File: src/rtl/serializer_pkg.sv
// Shared types and constants for the result serializer slice.
package serializer_pkg;
  typedef enum logic {IDLE, SHIFT} state_t;
  localparam int RESULT_W = 30;  // compressor dst bit count
endpackage

File: src/rtl/result_serializer_bit_counter.sv
// Counts accepted bits of one word; term flags the final bit position.
module bit_counter #(
  parameter int WIDTH = 30
) (
  input  logic clk,
  input  logic rst,
  input  logic clr,
  input  logic en,
  output logic term
);
  localparam int CW = $clog2(WIDTH);

  logic [CW-1:0] cnt;

  always_ff @(posedge clk) begin
    if (rst || clr) cnt <= '0;
    else if (en)    cnt <= cnt + CW'(1);
  end

  assign term = (cnt == CW'(WIDTH - 1));
endmodule

File: src/rtl/result_serializer.sv
// Captures a result word on load, then streams it LSB-first over valid/ready with running parity.
module result_serializer
  import serializer_pkg::*;
#(
  parameter int WIDTH = RESULT_W
) (
  input  logic             clk,
  input  logic             rst,
  input  logic             load,
  input  logic [WIDTH-1:0] din,
  output logic             dout,
  output logic             dout_valid,
  input  logic             dout_ready,
  output logic             dout_last,
  output logic             busy,
  output logic             done,
  output logic             parity,
  output logic             overrun
);
  state_t           state;
  logic [WIDTH-1:0] shreg;
  logic             par;
  logic             cnt_term;
  logic             accept;

  assign accept = (state == SHIFT) && dout_ready;

  // Held at zero while idle so a load always starts from bit 0; stops at the last bit.
  bit_counter #(.WIDTH(WIDTH)) u_cnt (
    .clk  (clk),
    .rst  (rst),
    .clr  (state == IDLE),
    .en   (accept && !cnt_term),
    .term (cnt_term)
  );

  always_ff @(posedge clk) begin
    if (rst) begin
      state   <= IDLE;
      shreg   <= '0;
      par     <= 1'b0;
      done    <= 1'b0;
      overrun <= 1'b0;
    end else begin
      done <= 1'b0;
      case (state)
        IDLE: begin
          if (load) begin
            shreg <= din;
            par   <= 1'b0;
            state <= SHIFT;
          end
        end
        SHIFT: begin
          if (load) overrun <= 1'b1;
          if (dout_ready) begin
            shreg <= {1'b0, shreg[WIDTH-1:1]};
            par   <= par ^ shreg[0];
            if (cnt_term) begin
              state <= IDLE;
              done  <= 1'b1;
            end
          end
        end
        default: state <= IDLE;
      endcase
    end
  end

  assign dout_valid = (state == SHIFT);
  assign busy       = (state == SHIFT);
  assign dout       = dout_valid & shreg[0];
  assign dout_last  = dout_valid & cnt_term;
  assign parity     = par;
endmodule

File: config.mk
export PLATFORM = ihp-sg13g2
export DESIGN_NAME = result_serializer
export DESIGN_NICKNAME = d
export VERILOG_FILES = /design/src/rtl/serializer_pkg.sv /design/src/rtl/result_serializer_bit_counter.sv /design/src/rtl/result_serializer.sv
export SDC_FILE = /design/constraint.sdc
export NUM_CORES = 1
export LEC_CHECK = 0
export BUFFER_PORTS_ARGS = -buffer_cell sg13g2_buf_2
export CORE_MARGIN = 17
export CORE_UTILIZATION = 50
export DETAILED_ROUTE_END_ITERATION = 10
export GPL_TIMING_DRIVEN = 0
export MAX_ROUTING_LAYER = Metal4
export PLACE_DENSITY = 0.77
export SLEW_MARGIN = 20
export SYNTH_ARGS = -nofsm -noshare
export SYNTH_HDL_FRONTEND = slang
export SYNTH_SLANG_ARGS = --single-unit
File: constraint.sdc
create_clock -name clk -period 1.5 [get_ports clk]
set_input_delay 0.15 -clock clk [delete_from_list [all_inputs] [get_ports clk]]
set_output_delay 0.15 -clock clk [all_outputs]
set_load 0.05 [all_outputs]
File: ihp-sg13g2_excerpts/config.mk
# Some lines of ihp-sg13g2/config.mk
# A value set with ?= is a default, which the design's own settings replace.
export DONT_USE_CELLS += \
sg13g2_lgcp_1 \
sg13g2_sighold \
sg13g2_slgcp_1 \
sg13g2_dfrbp_2
export CORE_MARGIN ?= 17.5
export PLACE_DENSITY ?= 0.65
export MIN_ROUTING_LAYER    ?= Metal2
export MAX_ROUTING_LAYER    ?= Metal5
File: ihp-sg13g2_excerpts/tech.lef
# Some lines of ihp-sg13g2/lef/sg13g2_tech.lef
LAYER Metal1
  TYPE ROUTING ;
  DIRECTION HORIZONTAL ;
  PITCH 0.42 ;
  WIDTH 0.16 ;
END Metal1
LAYER Metal2
  TYPE ROUTING ;
  DIRECTION VERTICAL ;
  PITCH 0.48 ;
  WIDTH 0.20 ;
END Metal2
LAYER Metal3
  TYPE ROUTING ;
  DIRECTION HORIZONTAL ;
  PITCH 0.42 ;
  WIDTH 0.20 ;
END Metal3
LAYER Metal4
  TYPE ROUTING ;
  DIRECTION VERTICAL ;
  PITCH 0.48 ;
  WIDTH 0.20 ;
END Metal4
LAYER Metal5
  TYPE ROUTING ;
  DIRECTION HORIZONTAL ;
  PITCH 0.42 ;
  WIDTH 0.20 ;
END Metal5
# Some lines of ihp-sg13g2/lef/sg13g2_stdcell.lef
SITE CoreSite
  CLASS CORE ;
  SIZE 0.48 BY 3.78 ;
END CoreSite
File: ihp-sg13g2_excerpts/setRC.tcl
# Some lines of ihp-sg13g2/setRC.tcl
# kohm/um and pF/um, for estimates until the routed wires are extracted.
set_layer_rc -layer Metal2 -resistance 2.53519E-03 -capacitance 1.69121E-04
set_layer_rc -layer Metal3 -resistance 1.54329E-03 -capacitance 1.82832E-04
set_layer_rc -layer Metal4 -resistance 6.31424E-04 -capacitance 1.66454E-04
set_layer_rc -layer Metal5 -resistance 6.84051E-04 -capacitance 8.57431E-05
set_wire_rc -signal -resistance 2.07259E-03 -capacitance 1.73072E-04
set_wire_rc -clock -resistance 2.48603E-03 -capacitance 1.44812E-04
File: ihp-sg13g2_excerpts/cells.lib
/* Excerpt of the cell library that the flow read, with its values unchanged. It holds, for a
   selection of cell families, the type with the most instances after synthesis (run 1). It also
   covers part of the worst setup path after synthesis (run 1). Delay tables are given for some arcs
   of that path. Of an arc's conditions, only those that set its delay on the path are kept. The
   other tables are samples, cut to their first index points. Other cells, attributes and tables are
   omitted. */
/* ihp-sg13g2/lib/sg13g2_stdcell_typ_1p20V_25C.lib */
library (sg13g2_stdcell_typ_1p20V_25C) {
  delay_model : table_lookup;
  capacitive_load_unit (1,pf);
  leakage_power_unit : "1pW";
  time_unit : "1ns";
  voltage_unit : "1V";
  nom_temperature : 25;
  nom_voltage : 1.2;
  operating_conditions (sg13g2_stdcell_typ_1p20V_25C) {
    process : 1;
    temperature : 25;
    voltage : 1.2;
  }
  lu_table_template (TIMING_DELAY_7x7ds1) {
    variable_1 : input_net_transition;
    variable_2 : total_output_net_capacitance;
  }
  power_lut_template (passive_POWER_7x1ds1) {
    variable_1 : input_transition_time;
  }
  cell (sg13g2_a221oi_1) {
    area : 14.5152;
    pin (Y) {
      direction : "output";
      function : "!((A1*A2)+(B1*B2)+C1)";
      max_capacitance : 0.3;
      timing () {
        related_pin : "A2";
        timing_sense : negative_unate;
        timing_type : combinational;
        when : "(A1 * B1 * !B2 * !C1)";
        cell_rise (TIMING_DELAY_7x7ds1) {
          index_1 ("0.0186, 0.0966, 0.174, 0.3294, 0.6408, 1.263, 2.5074");
          index_2 ("0.001, 0.0234, 0.039, 0.0648, 0.108, 0.18, 0.3");
          values ( \
            "0.118621, 0.318279, 0.455509, 0.682144, 1.06126, 1.69295, 2.74547", \
            "0.148888, 0.349803, 0.48724, 0.714417, 1.09371, 1.72585, 2.77782", \
            "0.16945, 0.373222, 0.510878, 0.738071, 1.11769, 1.74922, 2.80309", \
            "0.200227, 0.415539, 0.554807, 0.782205, 1.16219, 1.79458, 2.84683", \
            "0.241427, 0.486626, 0.633852, 0.867223, 1.24912, 1.88153, 2.93511", \
            "0.2868, 0.592015, 0.759565, 1.01333, 1.41199, 2.05194, 3.10514", \
            "0.339234, 0.742133, 0.949066, 1.24206, 1.68704, 2.36914, 3.44898" \
          );
        }
      }
    }
    pin (A1) {
      direction : "input";
      capacitance : 0.00296655;
    }
    pin (A2) {
      direction : "input";
      capacitance : 0.00300247;
    }
    pin (B1) {
      direction : "input";
      capacitance : 0.00292453;
    }
    pin (B2) {
      direction : "input";
      capacitance : 0.00302059;
    }
    pin (C1) {
      direction : "input";
      capacitance : 0.0028559;
    }
  }
  cell (sg13g2_dfrbpq_1) {
    area : 48.9888;
    cell_leakage_power : 510.516;
    pin (Q) {
      direction : "output";
      function : "IQ";
      max_capacitance : 0.3;
      timing () {
        related_pin : "CLK";
        timing_sense : non_unate;
        timing_type : rising_edge;
        cell_rise (TIMING_DELAY_7x7ds1) {
          index_1 ("0.0186, 0.0966, 0.174, 0.3294, 0.6408, 1.263, 2.5074");
          index_2 ("0.001, 0.0234, 0.039, 0.0648, 0.108, 0.18, 0.3");
          values ( \
            "0.156312, 0.221556, 0.264872, 0.336742, 0.456284, 0.655461, 0.98727", \
            "0.193883, 0.259702, 0.303134, 0.374646, 0.494267, 0.693571, 1.02603", \
            "0.219552, 0.28525, 0.328671, 0.400172, 0.519756, 0.718981, 1.05283", \
            "0.258003, 0.323679, 0.367198, 0.438686, 0.558207, 0.75734, 1.0894", \
            "0.313349, 0.378983, 0.422406, 0.494019, 0.613563, 0.812697, 1.14462", \
            "0.389671, 0.455303, 0.498808, 0.570266, 0.689911, 0.889149, 1.22102", \
            "0.492522, 0.55849, 0.601935, 0.673454, 0.793027, 0.992345, 1.32417" \
          );
        }
      }
    }
    pin (CLK) {
      direction : "input";
      capacitance : 0.00276968;
      internal_power () {
        rise_power (passive_POWER_7x1ds1) {
          index_1 ("0.0186, 0.0966, 0.174");
          values ( \
            "0.0110468, 0.0106605, 0.0106869" \
          );
        }
      }
    }
    pin (D) {
      direction : "input";
      capacitance : 0.00141962;
    }
    pin (RESET_B) {
      direction : "input";
      capacitance : 0.00508666;
    }
    ff (IQ,IQN) {
      clear : "RESET_B'";
      clocked_on : "CLK";
      next_state : "D";
    }
  }
  cell (sg13g2_mux2_1) {
    area : 18.144;
    cell_leakage_power : 246.339;
    pin (X) {
      direction : "output";
      function : "(!S*A0)+(S*A1)";
      max_capacitance : 0.3;
    }
    pin (A0) {
      direction : "input";
      capacitance : 0.00278055;
    }
    pin (A1) {
      direction : "input";
      capacitance : 0.00288461;
    }
    pin (S) {
      direction : "input";
      capacitance : 0.00505031;
    }
  }
  cell (sg13g2_nand2_1) {
    area : 7.2576;
    cell_leakage_power : 81.2456;
    pin (Y) {
      direction : "output";
      function : "!(A*B)";
      max_capacitance : 0.3;
      timing () {
        related_pin : "B";
        timing_sense : negative_unate;
        timing_type : combinational;
        cell_fall (TIMING_DELAY_7x7ds1) {
          index_1 ("0.0186, 0.0966, 0.174, 0.3294, 0.6408, 1.263, 2.5074");
          index_2 ("0.001, 0.0234, 0.039, 0.0648, 0.108, 0.18, 0.3");
          values ( \
            "0.0350609, 0.128175, 0.191859, 0.297118, 0.473446, 0.766725, 1.25585", \
            "0.0596944, 0.16506, 0.229528, 0.335047, 0.5114, 0.805367, 1.2942", \
            "0.0739712, 0.196359, 0.264002, 0.370969, 0.547623, 0.84148, 1.33094", \
            "0.0923331, 0.247586, 0.323694, 0.43819, 0.618674, 0.913244, 1.40263", \
            "0.116725, 0.327295, 0.421046, 0.55329, 0.750662, 1.05624, 1.54838", \
            "0.151386, 0.445147, 0.56843, 0.735453, 0.970356, 1.31214, 1.83084", \
            "0.202186, 0.606791, 0.781096, 1.00635, 1.30755, 1.72415, 2.31785" \
          );
        }
      }
    }
    pin (A) {
      direction : "input";
      capacitance : 0.00288593;
    }
    pin (B) {
      direction : "input";
      capacitance : 0.00297812;
    }
  }
  cell (sg13g2_nor2_1) {
    area : 7.2576;
    cell_leakage_power : 82.9235;
    pin (Y) {
      direction : "output";
      function : "!(A+B)";
      max_capacitance : 0.3;
    }
    pin (A) {
      direction : "input";
      capacitance : 0.00304068;
    }
    pin (B) {
      direction : "input";
      capacitance : 0.00291906;
    }
  }
}
[The excerpt's cells in the synthesized netlist (run 1)]
Cells by type
  dfrbpq_1: number 39, total area 1910.6 um^2
  nor2_1: number 35, total area 254.0 um^2
  mux2_1: number 30, total area 544.3 um^2
  nand2_1: number 6, total area 43.5 um^2
  a221oi_1: number 1, total area 14.5 um^2
  other types (20): number 103, total area 1065.1 um^2
  total: number 214, total area 3832.0 um^2

[Cell delays on the worst setup path before layout (run 1)]
OpenSTA, ideal clock, no wires.
Launch
  kind: register to register
  launch clock arrival: 0.0000 ns
Arc by arc
  dfrbpq_1: pins CLK->Q, edges rise->rise, input slew 0.0000 ns, fanout 4, load 0.0661 pF, cell delay 0.3313 ns
  buf_8: pins A->X, edges rise->rise, input slew 0.2742 ns, fanout 10, load 0.0412 pF, cell delay 0.1582 ns
  and2_1: pins B->X, edges rise->rise, input slew 0.0447 ns, fanout 2, load 0.0531 pF, cell delay 0.2330 ns
  nand2_1: pins B->Y, edges rise->fall, input slew 0.2242 ns, fanout 1, load 0.0030 pF, cell delay 0.0915 ns
  a221oi_1: pins A2->Y, edges fall->rise, input slew 0.0544 ns, fanout 1, load 0.0014 pF, cell delay 0.1362 ns
End of the path
  data arrival time: 0.9503 ns
  data required time: 1.3621 ns
  setup slack: 0.4118 ns

==> results.md, run 1 <==
| Quantity | Reported |
|:---|:---|
| Worst path most repeated cell | buf_2 |
| Leakage component of the power | 0.185 µW |
| Number of post-CTS setup repair buffers | 0 |
| Power share of the clock group | 19.9% |
| Final worst clock skew | 0.00461 ns |
| Unrepaired setup endpoints after global routing | false |
| Area inside the core boundary | 7220 µm² |
| Clock root buffer master | buf_4 |
| Transition time of the tightest slew-check pin | 0.227 ns |
| Int Power | 1890 µW |
| Startpoint of the lowest-slack register-to-register path | busy |
| Count of unresolved DRC violations after routing | 0 |
| Worst Hold Launch | load |
| Largest voltage drop on the vdd net | 6570 µV |
| Routed wire length on Metal4 | 33 µm |
| Sort of element at the start of the critical path | register |
| Commonest non-fill, non-tap cells in the layout | buf_2 (44), tiehi (39), dfrbpq_1 (38) |
| Final Critical Period | 1.36 ns |
| Power per standard cell area | 487 nW/µm² |
| First-pass GRT wire length | 10200 µm |
| Total design power | 2280 µW |
| First-pass iteration count of the detailed router | 4 |
| Congestion Overflow GR | 0 |
| WL per Instance | 20.3 µm |
| CP cell instances | buf_8 -> buf_2 -> buf_2 -> buf_2 -> and4_1 -> buf_2 |
| Syn Std Cell Area | 3830 µm² |
| Hold Path Sink | overrun |
| Syn-to-layout area delta | 22.5% |
| Via-per-instance ratio | 4.98 |
| FF+latch count, synth | 39 |
| Number of primary I/O pins | 41 |
| Tightest hold margin | 0.149 ns |
| Via count of the first global-routing pass | 1714 |
| Crit Reg-Reg Endpoint | shreg[24] |
| Number of buffers inserted during clock tree synthesis | 9 |
| Detailed-route via count | 1564 |
| Number of failing setup endpoints in the final timing report | 0 |
| Number of rows in the core area | 22 |
| Clock transition at the registers of the reported paths | 0.04 ns |
| WP data required | 1.35 ns |
| Number of standard cells after synthesis | 214 |
| Final Cycle Share | 90.8% |
| Vertical die dimension | 122 µm |
| # clock sinks | 39 |
| Number of DRC violations after detailed-routing iteration 0 | 21 |
| Detailed-route wire length | 6370 µm |
| Highest-delay cell along the critical path | dfrbpq_2 |
| Final instance count without filler cells | 314 |
| Worst-case reg-to-reg path depth | 8 |
| Relative slew slack | 90.9% |
| Starting density of the core | 53.0% |
| TNS Setup | 0 ns |
| Logic pwr share | 13.5% |
| Die footprint | 14800 µm² |
| Worst Hold Path Cells | 3 |
| Max FO, Critical Path | 8 |
| Hpwl dp | 5030 µm |
| Sort of element at the end of the critical path | output pin |
| Die width | 122 µm |
| Post-Place Cell Area | 4550 µm² |
| Relative contribution of sequential cells to total power | 66.6% |
| Number of tap cells inserted | 0 |
| Result of the run | finished clean |
| RD Place Congestion | 0.597 |
| Synthesis Warnings | 1 |
| Final Hold Violating Endpoints | 0 |
| Number of nets still failing antenna checks after routing | 0 |
| Global routing usage summed across all routing layers | 8.74% |
| Largest stage delay, worst path | 0.21 ns |
| Skew-Pair Late Insertion Delay | 0.22 ns |
| Finished layout cell area | 4700 µm² |
| Number of buffers inserted by port buffering | 38 |
| Detailed-routing wirelength on Metal2 | 3490 µm |
| Detailed-routed wire length on Metal3 | 2840 µm |
| Cell types occupying the most area after synthesis | dfrbpq_1 (50%), mux2_1 (14%), nor2b_1 (7.6%) |
| Achievable clock frequency | 0.734 GHz |
| Layout cell share with drive strength beyond 1 | 19.7% |
| Net total in the final layout | 349 |
| Switching power | 396 µW |
| Switching power share of the total | 17.3% |
| Most frequent standard cell in the layout excluding fill and tap cells | buf_2 |
| Post-synthesis sequential area ratio | 49.9% |
| Data arrival time of the critical path | 1.21 ns |
| Number of distinct standard cells referenced by the synthesized netlist | 25 |
| Max-slew violations | 0 |
| Reg-to-reg setup timing slack | 0.21 ns |
| Pin count of the biggest net entering global routing | 9 |
| Top-area cell type share of the netlist area | 49.9% |
| Number of max-fanout violations in the final report | 0 |
| Number of hold buffers added after cts | 0 |
| CTS HTree Levels | 3 |
| Antenna violations before repair | 0 |
| Reported max-cap violation count | 0 |
| Setup Crit Path Kind | reg2out |
| Cell type with the largest total area after synthesis | dfrbpq_1 |
| Post-synthesis average cell area | 17.9 µm² |
| # placed instances | 304 |
| CTS tree | built |
| Type of the tightest min-delay check | in2reg |
| Maximum clock path buffer count | 2 |
| Antenna diode count | 0 |
what timing repair did:
action	CTS	global route
pin swaps	0	0
gates resized for setup	1	2
endpoints found under the setup margin	1	1
state kept, by name, indices dropped and copies added, names as in the netlist:
register and flops:
parity 1, done 1, overrun 1, shreg 30, busy 1, u_cnt.cnt 5
how the worst max path moves through the flow:
stage / startpoint / endpoint / depth (start not counted)
3_5_place_dp: dout_ready / shreg[24] / 10
2_1_floorplan: busy / parity / 4
6_report: busy / dout_last / 6
3_3_place_gp: busy / dout_last / 4
5_1_grt: busy / dout_last / 6
4_1_cts: busy / dout_last / 6
per-stage QoR:
stage / utilization, % / setup WS [ns]
finish: 65.0 / 0.138
global route: 65.0 / 0.0294
CTS: 64.9 / 0.00266
detailed placement: 63.0 / 0.0484
global placement: 61.6 / 0.536
floorplan: - / 0.412
routing by layer:
metal	vias up	GRT usage (%)	share of wire, %
Metal1	908	-	-
Metal2	646	15.5	55
Metal3	10	10.3	45
Metal4	0	0	0.52
Metal5	-	-	0
power by group through the flow:
stage                     clock (µW)  sequential, µW  combinational, µW
after floorplan                    0            1540                222
after global placement             0            1530                290
after detailed placement           0            1540                306
after CTS                        468            1520                308
after global routing             509            1530                339
final                            455            1520                308
worst max-delay path: cells and delay by family, from the launching register on:
family / cells / cell delay (ns)
flip-flops: 1 / 0.21
AND/OR/NAND/NOR: 1 / 0.17
buffers and inverters: 5 / 0.60
logic make-up (layout without fill, tap and decap cells):
family,after synthesis,after routing,synth area share (%)
DFF,39,39,49.9
muxes,30,30,14.2
AOI/OAI and AO/OA,8,8,2.13
and+or+nand+nor,115,115,25.9
xor gates and xnor gates,2,2,0.758
buffers and inverters,19,81,6.96
other,1,39,0.189
layout make-up:
class                   count  area [µm²]
plain buffers              17         256
clock buffers               9         131
clock inverters             1        5.44
fillers                   364        2530
inverters                   2        10.9
multi-input cells         155        1650
flip-flops and latches     39        1910
tie cells                  39         283
repair buffers             52         450
cells in the mapped netlist, drive strengths merged:
master / n
a21o: 1
a21oi: 4
a221oi: 1
and2: 3
and4: 2
buf: 17
dfrbpq: 39
inv: 2
mux2: 30
nand2: 6
nand2b: 1
nand3: 1
nand3b: 2
nand4: 1
nor2: 35
nor2b: 32
nor3: 31
o21ai: 2
or3: 1
tiehi: 1
xor2: 2
(Power assumes the default switching activity.)
==> inputs of run 2 (changes only) <==
--- a/config.mk
+++ b/config.mk
@@ -5,6 +5,7 @@
 export SDC_FILE = /design/constraint.sdc
 export NUM_CORES = 1
 export LEC_CHECK = 0
+export ABC_AREA = 1
 export BUFFER_PORTS_ARGS = -buffer_cell sg13g2_buf_2
 export CORE_MARGIN = 17
 export CORE_UTILIZATION = 50
==> run 2 against run 1 <==
Clock skew shrank 0.0017 ns; flip-flop and latch count did not move; die area down 3.5%; highest routed layer unchanged.
==> results.md, run 2 <==
| Quantity | Reported | Change |
|:---|:---|:---|
| Result of the run | finished clean |  |
| Congestion Overflow GR | 0 | unchanged |
| Number of distinct standard cells referenced by the synthesized netlist | 17 | -32% |
| Via-per-instance ratio | 5.23 | +5.0% |
| Via count of the first global-routing pass | 1754 | +2.3% |
| Syn-to-layout area delta | 24.6% |  |
| Crit Reg-Reg Endpoint | shreg[27] |  |
| Vertical die dimension | 119 µm | -1.8% |
| Die footprint | 14300 µm² | -3.5% |
| Area occupied by multi-input gates | 1390 µm² | -16% |
| Cell with the most instances after synthesis | a21oi_1 |  |
| Final Critical Period | 1.37 ns | +0.0124 ns |
| Post-Place Cell Area | 4400 µm² | -3.4% |
| Largest regs | shreg (30), u_cnt.cnt (5) |  |
| Pin count of the biggest net entering global routing | 9 | unchanged |
| Cell types occupying the most area after synthesis | dfrbpq_1 (52%), a21oi_1 (16%), nor2b_1 (8.0%) |  |
| First-pass GRT wire length | 10300 µm | +0.92% |
| Post-synth top cells | a21oi_1 (65), dfrbpq_1 (39), nor2b_1 (32) |  |
| Leakage component of the power | 0.182 µW | -1.4% |
| Clock transition at the registers of the reported paths | 0.04 ns | about the same |
| Highest-delay cell along the critical path | dfrbpq_1 |  |
| Number of buffers inserted during clock tree synthesis | 9 | unchanged |
| Maximum clock path buffer count | 2 | unchanged |
| Worst Hold Launch | rst |  |
| Final Cycle Share | 91.6% | +0.83 points |
| RD Place Congestion | 0.625 | +4.6% |
| Most flops, register | shreg |  |
| Unrepaired setup endpoints after global routing | false |  |
| Power per standard cell area | 495 nW/µm² | +1.7% |
| Post-route core utilization | 64.3% | -0.71 points |
| Largest stage delay, worst path | 0.22 ns | about the same |
| Relative contribution of sequential cells to total power | 67.9% | +1.3 points |
| Switching power | 398 µW | +0.54% |
| Setup Crit Path Kind | reg2out |  |
| Final worst clock skew | 0.00286 ns | -0.00175 ns |
| Worst slack at placement | -0.105 ns | -0.154 ns |
| Data arrival time of the critical path | 1.22 ns | about the same |
| Starting density of the core | 51.6% | -1.4 points |
| Number of standard cells after synthesis | 221 | +3.3% |
| Power share of the clock group | 19.9% | about the same |
| Tightest hold margin | 0.0748 ns | -0.0742 ns |
| Crit path buf inv count | 6 | +1 |
| Cell type with the largest total area after synthesis | dfrbpq_1 |  |
| Reported max-cap violation count | 0 | unchanged |
| CTS HTree Levels | 3 | unchanged |
| Count of unresolved DRC violations after routing | 0 | unchanged |
| Hpwl dp | 5040 µm | about the same |
| Area inside the core boundary | 7070 µm² | -2.2% |
| Sort of element at the start of the critical path | register |  |
| Switching power share of the total | 17.7% | +0.39 points |
| Worst Slack Setup Final | 0.125 ns | -0.0124 ns |
| Number of primary I/O pins | 41 | unchanged |
| FF+latch count, synth | 39 | unchanged |
| Skew-Pair Late Insertion Delay | 0.22 ns | about the same |
| Number of nets still failing antenna checks after routing | 0 | unchanged |
| WL per Instance | 19.4 µm | -4.3% |
| Hold Path Sink | shreg[29] |  |
| Syn Std Cell Area | 3650 µm² | -4.9% |
| Number of buffers inserted by port buffering | 40 | +5.3% |
| Most frequent standard cell in the layout excluding fill and tap cells | a21oi_1 |  |
| Worst-case reg-to-reg path depth | 10 | +2 |
| Number of hold buffers added after cts | 0 | unchanged |
| Post-synth top flop | dfrbpq_1 |  |
| Commonest non-fill, non-tap cells in the layout | a21oi_1 (65), buf_2 (44), dfrbpq_1 (39), tiehi (39), nor2b_1 (32) |  |
| Area occupied by registers | 1910 µm² | about the same |
| Post-synthesis average cell area | 16.5 µm² | -7.9% |
| Max-slew violations | 0 | unchanged |
| Antenna diode count | 0 | unchanged |
| Antenna violations before repair | 0 | unchanged |
| Number of failing setup endpoints in the final timing report | 0 | unchanged |
| Sort of element at the end of the critical path | output pin |  |
| Number of rows in the core area | 22 | unchanged |
| Worst Hold Path Cells | 2 | -1 |
| Largest delay share family, worst path | buffers and inverters |  |
| WP data required | 1.35 ns | about the same |
| First-pass iteration count of the detailed router | 4 | unchanged |
| Clock root buffer master | buf_4 |  |
| Detailed-route wire length | 6310 µm | -0.97% |
| Net total in the final layout | 360 | +3.2% |
| Number of DRC violations after detailed-routing iteration 0 | 65 | +210% |
| Post-synthesis sequential area ratio | 52.4% | +2.6 points |
| Logic pwr share | 12.2% | -1.3 points |
| Number of tap cells inserted | 0 | unchanged |
| Int Power | 1850 µW | -2.1% |
| Synthesis Warnings | 1 | unchanged |
| Max FO, Critical Path | 8 | unchanged |
| Top-area cell type share of the netlist area | 52.4% | +2.6 points |
| Die width | 119 µm | -1.8% |
| Layout cell share with drive strength beyond 1 | 19.7% | -0.053 points |
| Final instance count without filler cells | 325 | +3.5% |
| Startpoint of the lowest-slack register-to-register path | busy |  |
| # clock sinks | 39 | unchanged |
| Final Hold Violating Endpoints | 0 | unchanged |
| CP cell instances | buf_8 -> buf_2 -> buf_1 -> buf_1 -> nand2_1 -> inv_1 -> buf_2 |  |
| Detailed-route via count | 1700 | +8.7% |
| Reg-to-reg setup timing slack | 0.17 ns | -0.04 ns |
| # placed instances | 315 | +3.6% |
| Largest voltage drop on the vdd net | 3650 µV | -44% |
| Global routing usage summed across all routing layers | 9.09% | +0.35 points |
| Relative slew slack | 92.2% | +1.3 points |
| Flip-flop count of the largest register after layout | 30 | unchanged |
| CTS tree | built |  |
| Finished layout cell area | 4540 µm² | -3.3% |
| Filler instances | 375 | +3.0% |
| Achievable clock frequency | 0.727 GHz | -0.90% |
| Transition time of the tightest slew-check pin | 0.195 ns | -0.0315 ns |
| Number of max-fanout violations in the final report | 0 | unchanged |
| Type of the tightest min-delay check | in2reg |  |
-- run 2: changes by cell type after synthesis, moves of 3 or more --
cell / delta
nand2_1: +3
o21ai_1: +29
buf_1: +5
mux2_1: -30
nand3_1: +5
a21oi_1: +61
inv_1: +5
nor3_1: -30
nand2_2: +3
nor2_1: -29
and2_1: -3
buf_2: -3
buf_4: -3
-- run 2: layer usage --
| metal | routed length [µm] | GRT usage, % | part of all wire (%) |
|---|---|---|---|
| Metal5 | 0 | - | 0 |
| Metal4 | 107 | 0 | 1.7 |
| Metal3 | 2780 | 9.96 | 44 |
| Metal2 | 3420 | 17.0 | 54 |
-- run 2: power groups by stage --
stage / registers (µW) / clock network (µW) / logic [µW]
after floorplan: 1540 / 0 / 181
after global placement: 1540 / 0 / 252
final: 1530 / 447 / 273
after detailed placement: 1540 / 0 / 270
after CTS: 1530 / 464 / 272
after global routing: 1530 / 508 / 303
-- run 2: metrics by stage --
stage | total power (µW) | setup TNS, ns
after CTS | 2260 | 0
after floorplan | 1720 | 0
after detailed placement | 1810 | -0.631
final | 2250 | 0
after global placement | 1790 | 0
after global routing | 2340 | 0
-- run 2: cell families after synthesis --
family	count (synthesis)	share of synthesized area [%]
buffers and inverters	26	9.31
AOI/OAI and AO/OA	96	23.9
other	1	0.199
and+or+nand+nor	59	14.2
DFF	39	52.4
-- run 2: worst register-to-register path: stages (launching register included) --
cell	delay, ns
dfrbpq_1	0.22
buf_8	0.09
buf_2	0.13
nand2_2	0.09
nand2_2	0.06
buf_8	0.09
buf_16	0.07
buf_2	0.14
buf_16	0.11
buf_2	0.11
a21oi_1	0.09
-- run 2: worst max path at each step --
stage | from | to | slack [ns] | cells after the start
3_5_place_dp | busy | shreg[27] | -0.11 | 10
4_1_cts | busy | shreg[27] | 0.07 | 10
5_1_grt | busy | dout | 0.006 | 7
3_3_place_gp | busy | dout | 0.56 | 5
2_1_floorplan | busy | busy | 0.38 | 4
6_report | busy | dout | 0.13 | 7
-- run 2: what timing repair did --
action                                  4_1_cts  5_1_grt
setup buffers                                 0        0
endpoints found under the setup margin        8        2
gates resized for setup                       2        1
-- run 2: cell type report --
| type | count | area share [%] |
|---|---|---|
| tie | 39 | 6.23 |
| timing repair buffer | 56 | 10.7 |
| multi-input combinational | 155 | 30.6 |
| inverter | 8 | 1.08 |
| buffer | 18 | 6.39 |
| clock buffer | 9 | 2.88 |
| sequential | 39 | 42.1 |
| clock inverter | 1 | 0.120 |
==> inputs of run 3 (changes only) <==
--- a/config.mk
+++ b/config.mk
@@ -12,7 +12,8 @@
 export DETAILED_ROUTE_END_ITERATION = 10
 export GPL_TIMING_DRIVEN = 0
 export MAX_ROUTING_LAYER = Metal4
-export PLACE_DENSITY = 0.77
+export PLACE_DENSITY_LB_ADDON = 0.05
+export SKIP_LAST_GASP = 1
 export SLEW_MARGIN = 20
 export SYNTH_ARGS = -nofsm -noshare
 export SYNTH_HDL_FRONTEND = slang
==> run 3 against run 2 <==
Worst setup slack improved by 0.0062 ns; cell count did not move; die area did not move; critical endpoint unchanged; critical path depth did not move; register-to-register slack improved by 0.11 ns; clock power rose by 1%; sequential power barely moved; highest routed layer unchanged; worst hold slack improved by 0.0026 ns; critical path type unchanged.
==> results.md, run 3 (same netlist as run 2, synthesis figures left out) <==
| Quantity | Reported | Change |
|:---|:---|:---|
| Final Cycle Share | 91.2% | -0.41 points |
| Leakage component of the power | 0.180 µW | -0.95% |
| TNS Setup | 0 ns | unchanged |
| Result of the run | finished clean |  |
| Final Hold Violating Endpoints | 0 | unchanged |
| Relative slew slack | 92.2% | about the same |
| Die footprint | 14300 µm² | unchanged |
| Number of buffers inserted during clock tree synthesis | 9 | unchanged |
| Sort of element at the start of the critical path | register |  |
| Flip-flop count of the largest register after layout | 30 | unchanged |
| Layout cell share with drive strength beyond 1 | 19.1% | -0.62 points |
| Detailed-route wire length | 6040 µm | -4.3% |
| Filler instances | 378 | +0.80% |
| Reg-to-reg setup timing slack | 0.28 ns | +0.11 ns |
| Commonest non-fill, non-tap cells in the layout | a21oi_1 (65), buf_2 (42), dfrbpq_1 (39), tiehi (39), nor2b_1 (32) |  |
| Hpwl dp | 4760 µm | -5.5% |
| Count of unresolved DRC violations after routing | 0 | unchanged |
| Max FO, Critical Path | 8 | unchanged |
| Transition time of the tightest slew-check pin | 0.196 ns | +0.0000925 ns |
| Final worst clock skew | 0.00419 ns | +0.00132 ns |
| Number of max-fanout violations in the final report | 0 | unchanged |
| Data arrival time of the critical path | 1.22 ns | about the same |
| Via-per-instance ratio | 5.10 | -2.5% |
| Type of the tightest min-delay check | in2reg |  |
| CTS HTree Levels | 3 | unchanged |
| Area inside the core boundary | 7070 µm² | unchanged |
| # clock sinks | 39 | unchanged |
| Net total in the final layout | 360 | unchanged |
| Syn-to-layout area delta | 24.5% | about the same |
| Setup Crit Path Kind | reg2out |  |
| Number of DRC violations after detailed-routing iteration 0 | 59 | -9.2% |
| Most flops, register | shreg |  |
| Congestion Overflow GR | 0 | unchanged |
| Pin count of the biggest net entering global routing | 9 | unchanged |
| Die width | 119 µm | unchanged |
| RD Place Congestion | 0.591 | -5.3% |
| First-pass GRT wire length | 10100 µm | -1.3% |
| Clock root buffer master | buf_4 |  |
| Number of buffers inserted by port buffering | 40 | unchanged |
| Area occupied by multi-input gates | 1390 µm² | unchanged |
| Sort of element at the end of the critical path | output pin |  |
| First-pass iteration count of the detailed router | 4 | unchanged |
| Total design power | 2250 µW | about the same |
| Power per standard cell area | 495 nW/µm² | +0.12% |
| Clock transition at the registers of the reported paths | 0.04 ns | about the same |
| Detailed-route via count | 1657 | -2.5% |
| WP data required | 1.35 ns | about the same |
| Unrepaired setup endpoints after global routing | false |  |
| Maximum clock path buffer count | 2 | unchanged |
| Reported max-cap violation count | 0 | unchanged |
| Antenna diode count | 0 | unchanged |
| Number of primary I/O pins | 41 | unchanged |
| Via count of the first global-routing pass | 1720 | -1.9% |
| Number of hold buffers added after cts | 0 | unchanged |
| WL per Instance | 18.6 µm | -4.3% |
| Vertical die dimension | 119 µm | unchanged |
| Final Critical Period | 1.37 ns | -0.00619 ns |
| Achievable clock frequency | 0.731 GHz | +0.45% |
| Area occupied by registers | 1910 µm² | unchanged |
| Starting density of the core | 51.6% | unchanged |
| Largest regs | shreg (30), u_cnt.cnt (5) |  |
| Number of rows in the core area | 22 | unchanged |
| Antenna violations before repair | 0 | unchanged |
| Max-slew violations | 0 | unchanged |
| Skew-Pair Late Insertion Delay | 0.22 ns | about the same |
| Number of nets still failing antenna checks after routing | 0 | unchanged |
| Most frequent standard cell in the layout excluding fill and tap cells | a21oi_1 |  |
| Largest voltage drop on the vdd net | 4780 µV | +31% |
| CTS tree | built |  |
| Number of tap cells inserted | 0 | unchanged |
| Number of failing setup endpoints in the final timing report | 0 | unchanged |
| Global routing usage summed across all routing layers | 8.94% | -0.15 points |
[run 3: changes by cell type in the layout (fill, tap and decap cells not counted)]
cell | previous run | this run
buf_1 | 23 | 25
buf_2 | 44 | 42
[run 3: power breakdown]
part / total [µW] / internal, µW / switching (µW)
Sequential: 1520 / 1500 / 26.4
Clock: 453 / 222 / 231
Combinational: 270 / 128 / 142
[run 3: per-stage QoR]
step	utilization (%)	area (µm²)	setup slack, ns	hold WS [ns]	instances
3_5_place_dp	62.3	4400	0.193	0.276	315
2_1_floorplan	-	3920	0.384	0.203	259
5_1_grt	64.2	4540	0.00281	0.0624	325
4_1_cts	64.2	4540	0.0169	0.0674	325
3_3_place_gp	60.6	4280	0.564	0.273	299
6_report	64.2	4540	0.132	0.0774	325
[run 3: path summary, 6_finish.rpt]
path | start | depth (start not counted) | to
max reg2reg | busy | 9 | shreg[11]
min | rst | 2 | shreg[29]
max | busy | 7 | dout
min reg2reg | overrun | 2 | overrun
[run 3: layer usage]
| layer | wire (µm) | track usage (%) |
|---|---|---|
| Metal2 | 3410 | 16.6 |
| Metal3 | 2570 | 9.88 |
| Metal4 | 62 | 0 |
| Metal5 | 0 | - |
[run 3: layout make-up]
cell class              count  area share [%]
clock buffers               9            2.88
inverters                   8            1.08
clock inverters             1           0.120
repair buffers             56            10.6
flip-flops and latches     39            42.1
multi-input cells         155            30.6
tie cells                  39            6.24
plain buffers              18            6.40
[run 3: repair_timing]
item	CTS	global route
setup buffers	0	0
endpoints found under the setup margin	0	1
endpoints found under the hold margin	0	0
resized for setup	0	1
[run 3: worst max-delay path, stage by stage (launching register included)]
cell and delay (ns):
dfrbpq_1 0.22, buf_8 0.09, buf_2 0.13, buf_1 0.12, buf_1 0.17, nand2_1 0.09, inv_1 0.04, buf_2 0.14
